===== src/rtl/rice_decoder.sv =====
// Streaming Rice decoder: one serial bit per cycle in, zigzag-unfolded signed residual out.
// Codeword = unary run of 0s (quotient), a stop 1, then k remainder bits MSB-first.
module rice_decoder #(
  parameter int WIDTH   = 16,
  parameter int PARAM_W = 4
) (
  input  logic                    iClock,
  input  logic                    iReset,
  input  logic                    iValid,
  input  logic                    iBit,
  input  logic [PARAM_W-1:0]      iRiceParam,
  output logic signed [WIDTH-1:0] oSample,
  output logic                    oValid,
  output logic                    oError,
  output logic                    oBusy
);

  typedef enum logic {UNARY, BINARY} state_t;

  state_t             state_q, state_d;
  logic [WIDTH-1:0]   quot_q, quot_d;
  logic [WIDTH-1:0]   rem_q, rem_d;
  logic [PARAM_W-1:0] cnt_q, cnt_d;
  logic [PARAM_W-1:0] k_q, k_d;
  logic               busy_q, busy_d;
  logic [WIDTH-1:0]   sample_q, sample_d;
  logic               valid_q, valid_d;
  logic               error_q, error_d;

  logic [PARAM_W-1:0] k_eff;
  logic [WIDTH:0]     quot_max;
  logic [WIDTH-1:0]   u;
  logic               emit;

  // k comes straight from the port on a codeword's first bit, from the latch afterwards.
  assign k_eff    = busy_q ? k_q : iRiceParam;
  assign quot_max = ((WIDTH+1)'(1) << (WIDTH - int'(k_eff))) - (WIDTH+1)'(1);

  always_comb begin
    state_d  = state_q;
    quot_d   = quot_q;
    rem_d    = rem_q;
    cnt_d    = cnt_q;
    k_d      = k_q;
    busy_d   = busy_q;
    sample_d = sample_q;
    valid_d  = 1'b0;
    error_d  = 1'b0;
    emit     = 1'b0;
    u        = '0;
    if (iValid) begin
      k_d    = k_eff;
      busy_d = 1'b1;
      case (state_q)
        UNARY: begin
          if (!iBit) begin
            if ({1'b0, quot_q} == quot_max) begin
              error_d = 1'b1;
              quot_d  = '0;
              busy_d  = 1'b0;
            end else begin
              quot_d = quot_q + 1'b1;
            end
          end else if (k_eff == '0) begin
            emit = 1'b1;
            u    = quot_q;
          end else begin
            state_d = BINARY;
            cnt_d   = k_eff;
          end
        end
        BINARY: begin
          rem_d = {rem_q[WIDTH-2:0], iBit};
          cnt_d = cnt_q - 1'b1;
          if (cnt_q == PARAM_W'(1)) begin
            emit = 1'b1;
            u    = (quot_q << k_q) | rem_d;
          end
        end
        default: state_d = UNARY;
      endcase
      if (emit) begin
        valid_d  = 1'b1;
        sample_d = {1'b0, u[WIDTH-1:1]} ^ {WIDTH{u[0]}};
        quot_d   = '0;
        rem_d    = '0;
        cnt_d    = '0;
        state_d  = UNARY;
        busy_d   = 1'b0;
      end
    end
  end

  always_ff @(posedge iClock) begin
    if (iReset) begin
      state_q  <= UNARY;
      quot_q   <= '0;
      rem_q    <= '0;
      cnt_q    <= '0;
      k_q      <= '0;
      busy_q   <= 1'b0;
      sample_q <= '0;
      valid_q  <= 1'b0;
      error_q  <= 1'b0;
    end else begin
      state_q  <= state_d;
      quot_q   <= quot_d;
      rem_q    <= rem_d;
      cnt_q    <= cnt_d;
      k_q      <= k_d;
      busy_q   <= busy_d;
      sample_q <= sample_d;
      valid_q  <= valid_d;
      error_q  <= error_d;
    end
  end

  assign oSample = sample_q;
  assign oValid  = valid_q;
  assign oError  = error_q;
  assign oBusy   = busy_q;

endmodule


===== config.mk =====
export PLATFORM = ihp-sg13g2
export DESIGN_NAME = rice_decoder
export DESIGN_NICKNAME = d
export VERILOG_FILES = /design/src/rtl/rice_decoder.sv
export SDC_FILE = /design/constraint.sdc
export NUM_CORES = 1
export LEC_CHECK = 0
export ABC_AREA = 1
export BUFFER_PORTS_ARGS = -buffer_cell sg13g2_buf_1
export CAP_MARGIN = 10
export CELL_PAD_IN_SITES_DETAIL_PLACEMENT = 1
export CELL_PAD_IN_SITES_GLOBAL_PLACEMENT = 2
export CORE_ASPECT_RATIO = 0.6
export CORE_MARGIN = 22
export CORE_UTILIZATION = 35
export CTS_CLUSTER_SIZE = 8
export DETAILED_ROUTE_END_ITERATION = 6
export MAX_ROUTING_LAYER = Metal4
export PLACE_DENSITY_LB_ADDON = 0.05
export SKIP_LAST_GASP = 1
export SLEW_MARGIN = 10
export SYNTH_ARGS = -nofsm -noshare
export SYNTH_HDL_FRONTEND = slang
export SYNTH_SLANG_ARGS = --single-unit
export TNS_END_PERCENT = 30

===== constraint.sdc =====
create_clock -name iClock -period 1.4 [get_ports iClock]
set_input_delay 0.14 -clock iClock [delete_from_list [all_inputs] [get_ports iClock]]
set_output_delay 0.14 -clock iClock [all_outputs]
set_load 0.01 [all_outputs]

Word level (Yosys, flattened, before mapping). Index checks and enable logic that the tools add are counted.

$add $sub $neg: 4. Equal/unequal tests: 6. Shift-type cells: 2. Multiplexer cells: 31. Bitwise operators: 4. Reductions and logical operators: 8.

Operator list (count): 16-bit two-way mux (8); 16-bit one-hot mux with 2 select lines (1); 1-bit by 32-bit << shifter with 17-bit output, first input constant (1); 15-bit two-way mux (2); 16-bit by 17-bit equality test with 1-bit output (1); 17-bit by 2-bit subtractor with 17-bit output, second input constant (1); 16-bit by 1-bit adder with 16-bit output, second input constant (1); 4-bit two-way mux (4); 16-bit OR (1); 16-bit by 4-bit << shifter with 16-bit output (1); 15-bit by 16-bit bitwise XOR with 16-bit output (1); 1-bit two-way mux (14); 4-bit one-hot mux with 2 select lines (1); 3-bit inequality test, second input constant (2); 3-bit AND reduction (2); 5-bit by 4-bit subtractor with 6-bit output, first input constant (1); 4-bit by 1-bit equality test with 1-bit output, second input constant (1); 4-bit zero test (1); 2-bit by 1-bit inequality test with 1-bit output, second input constant (2); 2-bit AND reduction (2); 4-bit OR reduction (1); 4-bit by 1-bit subtractor with 4-bit output, second input constant (1); 1-bit NOT (2); 1-bit one-hot mux with 2 select lines (1); 2 further kinds (2).

Bits in registers: 59. Input bits: 8. Output and inout bits: 19. Logic and storage cells: 64.

Longest topological paths before layout. Gate-level depths: netlist (run 1).

Word-level depth: 9. Depth in mapped cells: 19. Depth with buffers taken out: 16.

Least setup slack after synthesis (run 1). No wires, ideal clock.

Path kind: flip-flop to flip-flop. From: register busy_q (netlist: oBusy). To: register sample_q[9] (netlist: oSample[9]). Setup time: 0.118 ns. Data arrival time: 1.422 ns. Required time: 1.282 ns. Setup slack: -0.141 ns. Stages on the path, launching flop included: 16. Path buffers: 5. Period minus slack after synthesis: 1.541 ns. Cells stage by stage: dfrbpq_1 -> buf_8 -> inv_8 -> nand2_2 -> nand2_2 -> buf_8 -> nor2_2 -> nand4_1 -> buf_4 -> o21ai_1 -> buf_4 -> nor2_2 -> buf_8 -> a21oi_1 -> nor2b_1 -> nor2_1.

Longest elaborated chain between the ends: 7. Elaborated cells between the ends (all ways): 12. Those cells by class: mux: 9; bitwise: 1; reduce/logical: 2.

Ends and longest elaborated chain: start: declaration (RTL line 25) `logic busy_q, busy_d;`; start signal: assignment (RTL line 111) `busy_q <= busy_d;`; 4-bit two-way mux (*) (RTL line 36) `assign k_eff = busy_q ? k_q : iRiceParam;`; 4-bit zero test (*) (RTL line 64) `end else if (k_eff == '0) begin`; 16-bit two-way mux or 1-bit two-way mux (tied branches) (RTL line 64); 16-bit two-way mux or 1-bit two-way mux (tied branches) (RTL line 56) `if (!iBit) begin`; 16-bit one-hot mux with 2 select lines or 1-bit one-hot mux with 2 select lines (tied branches) (RTL line 54) `case (state_q)`; 16-bit two-way mux or 1-bit two-way mux (tied branches) (RTL line 51) `if (iValid) begin`; 15-bit by 16-bit bitwise XOR with 16-bit output or 2-bit AND reduction (tied branches); end signal: assignment (RTL line 112) `sample_q <= sample_d;`; end: declaration (RTL line 26) `logic [WIDTH-1:0] sample_q, sample_d;`.

Mark *: on every way between the ends. The rest lies on a longest branch, timed or not. The select of a mux whose other input is x is not followed. A chain may end at the register's enable or synchronous reset.

Worst setup path after layout (run 1).
From: register busy_q (netlist: oBusy). To: register sample_q[11] (netlist: oSample[11]).

Same word-level chain as after synthesis.

==> results by group, run 1 <==
Floorplan
  • Starting density of the core: 36.3%
  • Die W: around 230 um
  • Die Area: 36600 um^2
  • Die height: roughly 160 um
  • Core footprint: between 20000 and 25000 um^2
  • Io pins: 27
  • Tapcells: 0
  • FP Rows: 29

Run status
  • Failing checks: fanout limit, setup timing
  • Outcome: finished, violations left

STA
  • Final Skew: 4.49 ps
  • Final hold viol count: 0
  • Slew Viols, Final: 0
  • Pins over their fanout limit: 1
  • Post-route setup slack: -277 ps
  • Least-Margin Pin Slew: 294 ps
  • # setup viols final: 51
  • Sum of negative setup slack: -10020 ps
  • Relative slew slack: approximately nine tenths
  • Max Freq: 0.596 GHz
  • Fin crit period: 1680 ps
  • Unrepaired setup endpoints after global routing: yes
  • Final cycle utilization of the critical path: 120%

Power
  • Clock share of power: 43.2%
  • Worst vdd ir: 18.1 mV
  • Seq pwr share: 41.1%
  • Switching Share: 22.6%
  • Combinational group share of total power: 15.7%
  • Power per cell area: ~570 nW/um^2
  • Pint: 4560 uW
  • P_sw: roughly 1300 uW
  • Leakage power: just over 0.6 uW

Synth
  • Compound-Gate Fraction of Synth Area: about 15%
  • Yosys warns: 1
  • Predominant post-synthesis flop cell: dfrbpq_1
  • Seq/Total Area, Yosys: between 30 and 40%
  • Synthesized area: 7480 um^2
  • Main combinational cell family by area after synthesis: simple AND/OR/NAND/NOR gates
  • Synthesized area per cell: around 13 um^2
  • Distinct cells, synth: 33
  • Multiplexer area fraction after synthesis: 0.243%
  • Xor/xnor share of the synthesized area: 2.72%
  • Mapped Cells: between 500 and 600
  • Simple-Gate Fraction of Synth Area: 34.2%
  • #FFs+latches synth: slightly below 60

GRT
  • Antenna violations before repair: 0
  • Largest net degree at the start of global routing: 17
  • First-pass GRT wire length: 35100 um
  • Vias in the first global route: 5121
  • Gr usage total: 11.9%
  • GR Overflow Total: 0

Run
  • Max Cap Viol: 0

Detailed routing
  • Mean routed wirelength per cell: 26.8 um
  • Vias: between 4000 and 5000
  • DR vias/cell: 5.47
  • First DRT Iteration DRCs: 198
  • WL Metal3: 12100 um
  • Drt drc: 0
  • Final wirelength: 22900 um
  • Wl on Metal2: between 10000 and 15000 um
  • Post-route antenna net violation count: 0
  • DR WL Metal4: ~590 um
  • DRT Pass-1 Iters: 5
  • Top layer in use: Metal4

Place
  • Post-place instance area: 9080 um^2
  • Detailed Place HPWL: 18200 um
  • RePlAce Congestion: 0.612
  • Dpl cells: 794
  • IO buf count: 26

Critical path
  • Crit path kind: reg2reg
  • Worst path cell trace: buf_2, nand2_2, nand2_2, nor2_2, nand4_1, buf_2, buf_1, buf_8, nand2_2, nand2_2, buf_8, nor2_2, buf_8, buf_2, a21oi_2, nand2_1, nor2b_1
  • Critical Path Fanout Max: 8
  • CP most frequent cell: nand2_2
  • CP peak stage delay: 230 ps
  • Critical Path RT: approximately 1600 ps
  • CP arrival: between 1500 and 2000 ps
  • Startpoint types: register
  • CP max-delay cell: dfrbpq_2
  • CP endpoint kind: register

CTS
  • CTS tree: done
  • Reg clk slew, reported paths: 30 ps
  • H-Tree Depth: 4
  • CTS max path bufs: 2
  • Latest clock arrival within the worst-skew pair: 290 ps
  • TritonCTS buffer count: 17
  • # clock sinks: 59
  • Root Driver: buf_8

Finish
  • Area growth syn-to-layout: 38.9%
  • Share of layout cells above drive strength 1: 15.0%
  • Fin area: just over 10000 um^2
  • Final #Nets: 850
  • N_diodes: 0
  • Sequential cell area: 2890 um^2
  • Filler instances: 1542
  • Final Non-Filler Cells: around 860
  • Area of the multi-input gates: around 4100 um^2

Hold path
  • Hold Crit Class: in2reg
[path summary, 6_finish.rpt]
path / startpoint / end / slack (ps) / cells after the start
worst min register to register: cnt_q[3] / cnt_q[3] / 310 / 2
worst min-delay path: iBit / rem_q[0] / 160 / 3
worst max register to register: oBusy / oSample[11] / -280 / 17
worst max-delay path: oBusy / oSample[11] / -280 / 17
[flip-flops by register name (all words and copies together) (netlist names)]
| name | cells |
|---|---|
| oValid | 1 |
| oError | 1 |
| rem_q | 15 |
| oBusy | 1 |
| state_q | 1 |
| cnt_q | 4 |
| oSample | 16 |
| k_q | 4 |
| quot_q | 16 |
[Yosys cell counts (2+ instances only)]
master | n | share of area, %
a21oi_1 | 49 | 5.9
a22oi_1 | 21 | 3.0
and2_1 | 2 | 0.24
and3_1 | 2 | 0.34
buf_1 | 21 | 2.0
buf_2 | 4 | 0.49
buf_4 | 7 | 1.4
buf_8 | 4 | 1.3
dfrbpq_1 | 59 | 39
inv_1 | 41 | 3.0
inv_2 | 4 | 0.39
nand2_1 | 159 | 15
nand2_2 | 6 | 0.87
nand2b_1 | 4 | 0.49
nand3_1 | 38 | 4.6
nand4_1 | 3 | 0.44
nor2_1 | 66 | 6.4
nor2_2 | 5 | 0.73
nor2b_1 | 9 | 1.1
nor3_1 | 20 | 2.4
nor3_2 | 2 | 0.44
o21ai_1 | 48 | 5.8
xnor2_1 | 14 | 2.7
[metal layers]
metal | GRT usage, % | vias to the layer above
Metal1 | - | 2445
Metal2 | 18.1 | 2141
Metal3 | 16.3 | 93
Metal4 | 0 | 0
Metal5 | - | -
[repair_timing]
| item | CTS | global route |
|---|---|---|
| gates resized for setup | 33 | 16 |
| hold buffers | 0 | 0 |
| pin swaps | 16 | 18 |
| endpoints found under the setup margin | 51 | 51 |
| setup buffers | 16 | 17 |
[per-stage QoR]
stage	worst slack, ps	hold WS (ps)	util, %	total power [uW]
after detailed placement	-402	305	44.0	3250
after floorplan	-108	263	-	2910
after global placement	-327	297	44.0	3230
final	-277	157	50.3	5890
after CTS	-185	149	49.4	5860
after global routing	-369	169	50.3	6090
[placed cells by master, fill, tap and decap left out, drive strengths merged]
| master | Yosys | routed |
|---|---|---|
| a22oi | 21 | 21 |
| nor3 | 22 | 22 |
| inv | 47 | 52 |
| a21oi | 49 | 49 |
| nand3 | 38 | 38 |
| dfrbpq | 59 | 59 |
| and2 | 2 | 2 |
| nor2b | 10 | 10 |
| buf | 36 | 230 |
| o21ai | 48 | 48 |
| tiehi | 1 | 59 |
| nand2b | 5 | 5 |
| nor2 | 71 | 71 |
| mux2 | 1 | 1 |
| a21o | 1 | 1 |
| nor4 | 1 | 1 |
| nand4 | 3 | 3 |
| and3 | 2 | 2 |
| nand2 | 165 | 165 |
| xnor2 | 14 | 14 |
| a221oi | 1 | 1 |
| nand3b | 1 | 1 |
[logic make-up after synthesis]
group                     after synthesis
AOI/OAI and AO/OA                     120
xor gates and xnor gates               14
buffers and inverters                  83
DFF                                    59
muxes                                   1
other                                   1
and+or+nand+nor                       320
[layout make-up]
type	instances	area share [%]
clock buffers	27	7.92
clock inverters	5	0.262
inverters	47	2.78
multi-input cells	455	39.2
flip-flops and latches	59	27.9
tie cells	59	4.12
repair buffers	203	17.8
[critical path: cells and delay by family (launching register included)]
kind            cells  cell delay [ps]
buf+inv             7              670
simple gates        9              630
compound gates      1               30
flops               1              230
[power by group through the flow]
stage / registers [uW] / logic, uW / clock network (uW)
finish: 2420 / 926 / 2540
global route: 2420 / 1030 / 2640
CTS: 2420 / 871 / 2570
detailed placement: 2440 / 812 / 0
global placement: 2430 / 793 / 0
floorplan: 2430 / 477 / 0
(Power assumes the default switching activity.)
==> run 2, diff against run 1 <==
--- a/config.mk
+++ b/config.mk
@@ -6,17 +6,19 @@
 export NUM_CORES = 1
 export LEC_CHECK = 0
 export ABC_AREA = 1
-export BUFFER_PORTS_ARGS = -buffer_cell sg13g2_buf_1
+export BUFFER_PORTS_ARGS = -buffer_cell sg13g2_buf_2
 export CAP_MARGIN = 10
 export CELL_PAD_IN_SITES_DETAIL_PLACEMENT = 1
 export CELL_PAD_IN_SITES_GLOBAL_PLACEMENT = 2
 export CORE_ASPECT_RATIO = 0.6
 export CORE_MARGIN = 22
 export CORE_UTILIZATION = 35
+export CTS_BUF_LIST = sg13g2_buf_4 sg13g2_buf_8
 export CTS_CLUSTER_SIZE = 8
 export DETAILED_ROUTE_END_ITERATION = 6
 export MAX_ROUTING_LAYER = Metal4
 export PLACE_DENSITY_LB_ADDON = 0.05
+export RECOVER_POWER = 50
 export SKIP_LAST_GASP = 1
 export SLEW_MARGIN = 10
 export SYNTH_ARGS = -nofsm -noshare
==> run 2 against run 1 <==
  * The run still ends with fanout limit, setup timing unresolved
  * Register-to-register slack gained 96 ps
  * Sequential cell count did not move
  * Final cell count shrank 0.70%
  * Combinational power fell by 3.3%
  * Non-clock buffer count fell by 6
  * Sequential share of layout area up 1.3 points
  * First-iteration DRC count is 9.1% lower
  * Maximum frequency increased by 6.1%
  * Via count decreased by 1.4%
  * Final area down 4.6%
  * Wire length fell by 4.3%
  * Worst hold slack got worse by 11 ps
  * Critical path type unchanged
  * Highest routed layer unchanged
==> results by group, run 2 (same netlist as run 1, synthesis figures left out) <==
Hold path
  • Hold path depth: 3 (unchanged)
  • Worst hold path startpoint: iReset (was iBit)
  • Hold Crit Class: in2reg (unchanged)
  • Hold Crit Endpoint: oSample[6] (was rem_q[0])

Floorplan
  • Io pins: 27 (unchanged)
  • Starting density of the core: 36.3% (unchanged)
  • Core footprint: 20600 um^2 (unchanged)
  • Die W: 233 um (unchanged)
  • Tapcells: 0 (unchanged)
  • Die height: 157 um (unchanged)
  • Die Area: 36600 um^2 (unchanged)
  • FP Rows: 29 (unchanged)

STA
  • Least-Margin Pin Slew: 294 ps (about the same)
  • Unrepaired setup endpoints after global routing: yes (unchanged)
  • Max Freq: 0.632 GHz (was 0.596 GHz)
  • Final Skew: 8.89 ps (was 4.49 ps)
  • Relative slew slack: 88.3% (about the same)
  • Post-route setup slack: -181 ps (was -277 ps)
  • Fin crit period: 1580 ps (was 1680 ps)
  • Slew Viols, Final: 0 (unchanged)
  • # setup viols final: 48 (was 51)
  • Pins over their fanout limit: 1 (unchanged)
  • Hold WS: 146 ps (was 157 ps)
  • Final cycle utilization of the critical path: 113% (was 120%)
  • Final hold viol count: 0 (unchanged)

Power
  • Overall Power: 4800 uW (was 5890 uW)
  • Power per cell area: 485 nW/um^2 (was 567 nW/um^2)
  • Switching Share: 23.9% (was 22.6%)
  • P_sw: 1150 uW (was 1330 uW)
  • Clock share of power: 31.1% (was 43.2%)
  • Leakage power: 0.624 uW (was 0.610 uW)
  • Worst vdd ir: 9.29 mV (was 18.1 mV)
  • Pint: 3650 uW (was 4560 uW)
  • Seq pwr share: 50.3% (was 41.1%)
  • Combinational group share of total power: 18.6% (was 15.7%)

Detailed routing
  • Vias: 4615 (was 4679)
  • Drt drc: 0 (unchanged)
  • DR vias/cell: 5.44 (was 5.47)
  • Mean routed wirelength per cell: 25.9 um (was 26.8 um)
  • Post-route antenna net violation count: 0 (unchanged)
  • Final wirelength: 22000 um (was 22900 um)
  • DRT Pass-1 Iters: 4 (was 5)
  • First DRT Iteration DRCs: 180 (was 198)

Critical path
  • CP max-delay cell: dfrbpq_2 (unchanged)
  • CP arrival: 1700 ps (was 1850 ps)
  • Critical Path Fanout Max: 6 (was 8)
  • CP peak stage delay: 250 ps (was 230 ps)
  • Worst R2R Setup Slack: -180 ps (was -280 ps)
  • FF-to-FF End: quot_q[13] (was oSample[11])
  • CP most frequent cell: nand2_2 (unchanged)
  • Startpoint types: register (unchanged)
  • Worst r2r src: oBusy (unchanged)
  • CP endpoint kind: register (unchanged)
  • Critical Path RT: 1510 ps (was 1570 ps)
  • R2R depth: 16 (was 17)
  • Worst path cell trace: buf_8, nand2_2, nand2_2, buf_1, nand2_2, nor2_2, xnor2_1, nand2_2, nor2_2, nor2b_2, nand2_2, nand2_2, nand2_2, inv_4, buf_2, nor2_1 (was buf_2, nand2_2, nand2_2, nor2_2, nand4_1, buf_2, buf_1, buf_8, nand2_2, nand2_2, buf_8, nor2_2, buf_8, buf_2, a21oi_2, nand2_1, nor2b_1)
  • Crit path kind: reg2reg (unchanged)

Finish
  • Area of the multi-input gates: 4080 um^2 (was 4070 um^2)
  • Most frequent cells in the layout: 148 x buf_1, 140 x nand2_1, 59 x tiehi, 58 x dfrbpq_1, 56 x nor2_1 (was 163 x buf_1, 143 x nand2_1, 59 x nor2_1, 59 x tiehi, 57 x dfrbpq_1)
  • Final Non-Filler Cells: 849 (was 855)
  • Area growth syn-to-layout: 32.5% (was 38.9%)
  • Final core utilization: 48.0% (was 50.3%)
  • Commonest non-fill, non-tap cell in the layout: buf_1 (unchanged)
  • N_diodes: 0 (unchanged)
  • Final #Nets: 844 (was 850)
  • Sequential cell area: 2890 um^2 (about the same)
  • Filler instances: 1608 (was 1542)
  • Share of layout cells above drive strength 1: 15.2% (was 15.0%)

GRT
  • Antenna violations before repair: 0 (unchanged)
  • Vias in the first global route: 5080 (was 5121)
  • Gr usage total: 11.5% (was 11.9%)
  • Largest net degree at the start of global routing: 17 (unchanged)
  • GR Overflow Total: 0 (unchanged)
  • First-pass GRT wire length: 33800 um (was 35100 um)

CTS
  • CTS max path bufs: 2 (unchanged)
  • CTS tree: done (unchanged)
  • H-Tree Depth: 4 (unchanged)
  • Root Driver: buf_8 (unchanged)
  • TritonCTS buffer count: 17 (unchanged)
  • Reg clk slew, reported paths: 30 ps (about the same)
  • Latest clock arrival within the worst-skew pair: 230 ps (was 290 ps)
  • # clock sinks: 59 (unchanged)
  • Hold-fix buffers, CTS: 0 (unchanged)

Place
  • Dpl ws: -261 ps (was -402 ps)
  • Dpl cells: 797 (was 794)
  • RePlAce Congestion: 0.610 (was 0.612)
  • IO buf count: 26 (unchanged)
  • Detailed Place HPWL: 18100 um (was 18200 um)

Run
  • Max Cap Viol: 0 (unchanged)

Run status
  • Failing checks: fanout limit, setup timing (unchanged)
  • Outcome: finished, violations left (unchanged)
run 2: cell types whose count changed in the layout (fill, tap and decap cells not counted), sizes merged:
cell / change
buf: -16
inv: +10
run 2: power by group through the flow:
stage,Sequential (uW),Combinational [uW],Clock (uW)
global placement,2430,781,0
CTS,2410,849,1520
floorplan,2430,477,0
detailed placement,2440,798,0
global route,2420,989,1610
finish,2410,895,1490
run 2: what timing repair did:
item | 4_1_cts | 5_1_grt
pin swaps | 15 | 18
setup buffers | 9 | 12
resized for setup | 36 | 15
setup endpoints to repair | 48 | 51
run 2: layout make-up:
| cell class | count | share of cell area (%) |
|---|---|---|
| repair buffers | 197 | 17.5 |
| tie cells | 59 | 4.32 |
| inverters | 47 | 2.89 |
| clock buffers | 17 | 4.05 |
| flip-flops and latches | 59 | 29.2 |
| clock inverters | 15 | 0.824 |
| multi-input cells | 455 | 41.2 |
run 2: worst max-delay path by stage:
stage / startpoint / to / slack, ps / cells past startpoint
global placement: oBusy / oError / -270 / 11
floorplan: oBusy / oSample[9] / -110 / 15
CTS: oBusy / quot_q[3] / -150 / 14
detailed placement: oBusy / oError / -260 / 11
finish: oBusy / quot_q[13] / -180 / 16
global route: oBusy / quot_q[14] / -280 / 13
run 2: worst max-delay path, delay by kind of cell, from the launching register on:
kind | cells | cell delay (ps)
buf+inv | 4 | 340
flops | 1 | 250
xor+xnor | 1 | 110
simple gates | 11 | 770
run 2: through the flow:
stage	TNS (ps)	cell area, um^2
finish	-5810	9900
global route	-11840	9900
CTS	-5180	9760
detailed placement	-7410	9040
global placement	-5880	9040
floorplan	-1430	7940
run 2: routing by layer:
metal	share of wire (%)	wire length, um	vias up	global-route usage [%]
Metal5	0	0	-	-
Metal4	1.4	301	0	0
Metal2	45	9870	2141	17.2
Metal1	-	-	2431	-
Metal3	54	11800	43	15.9
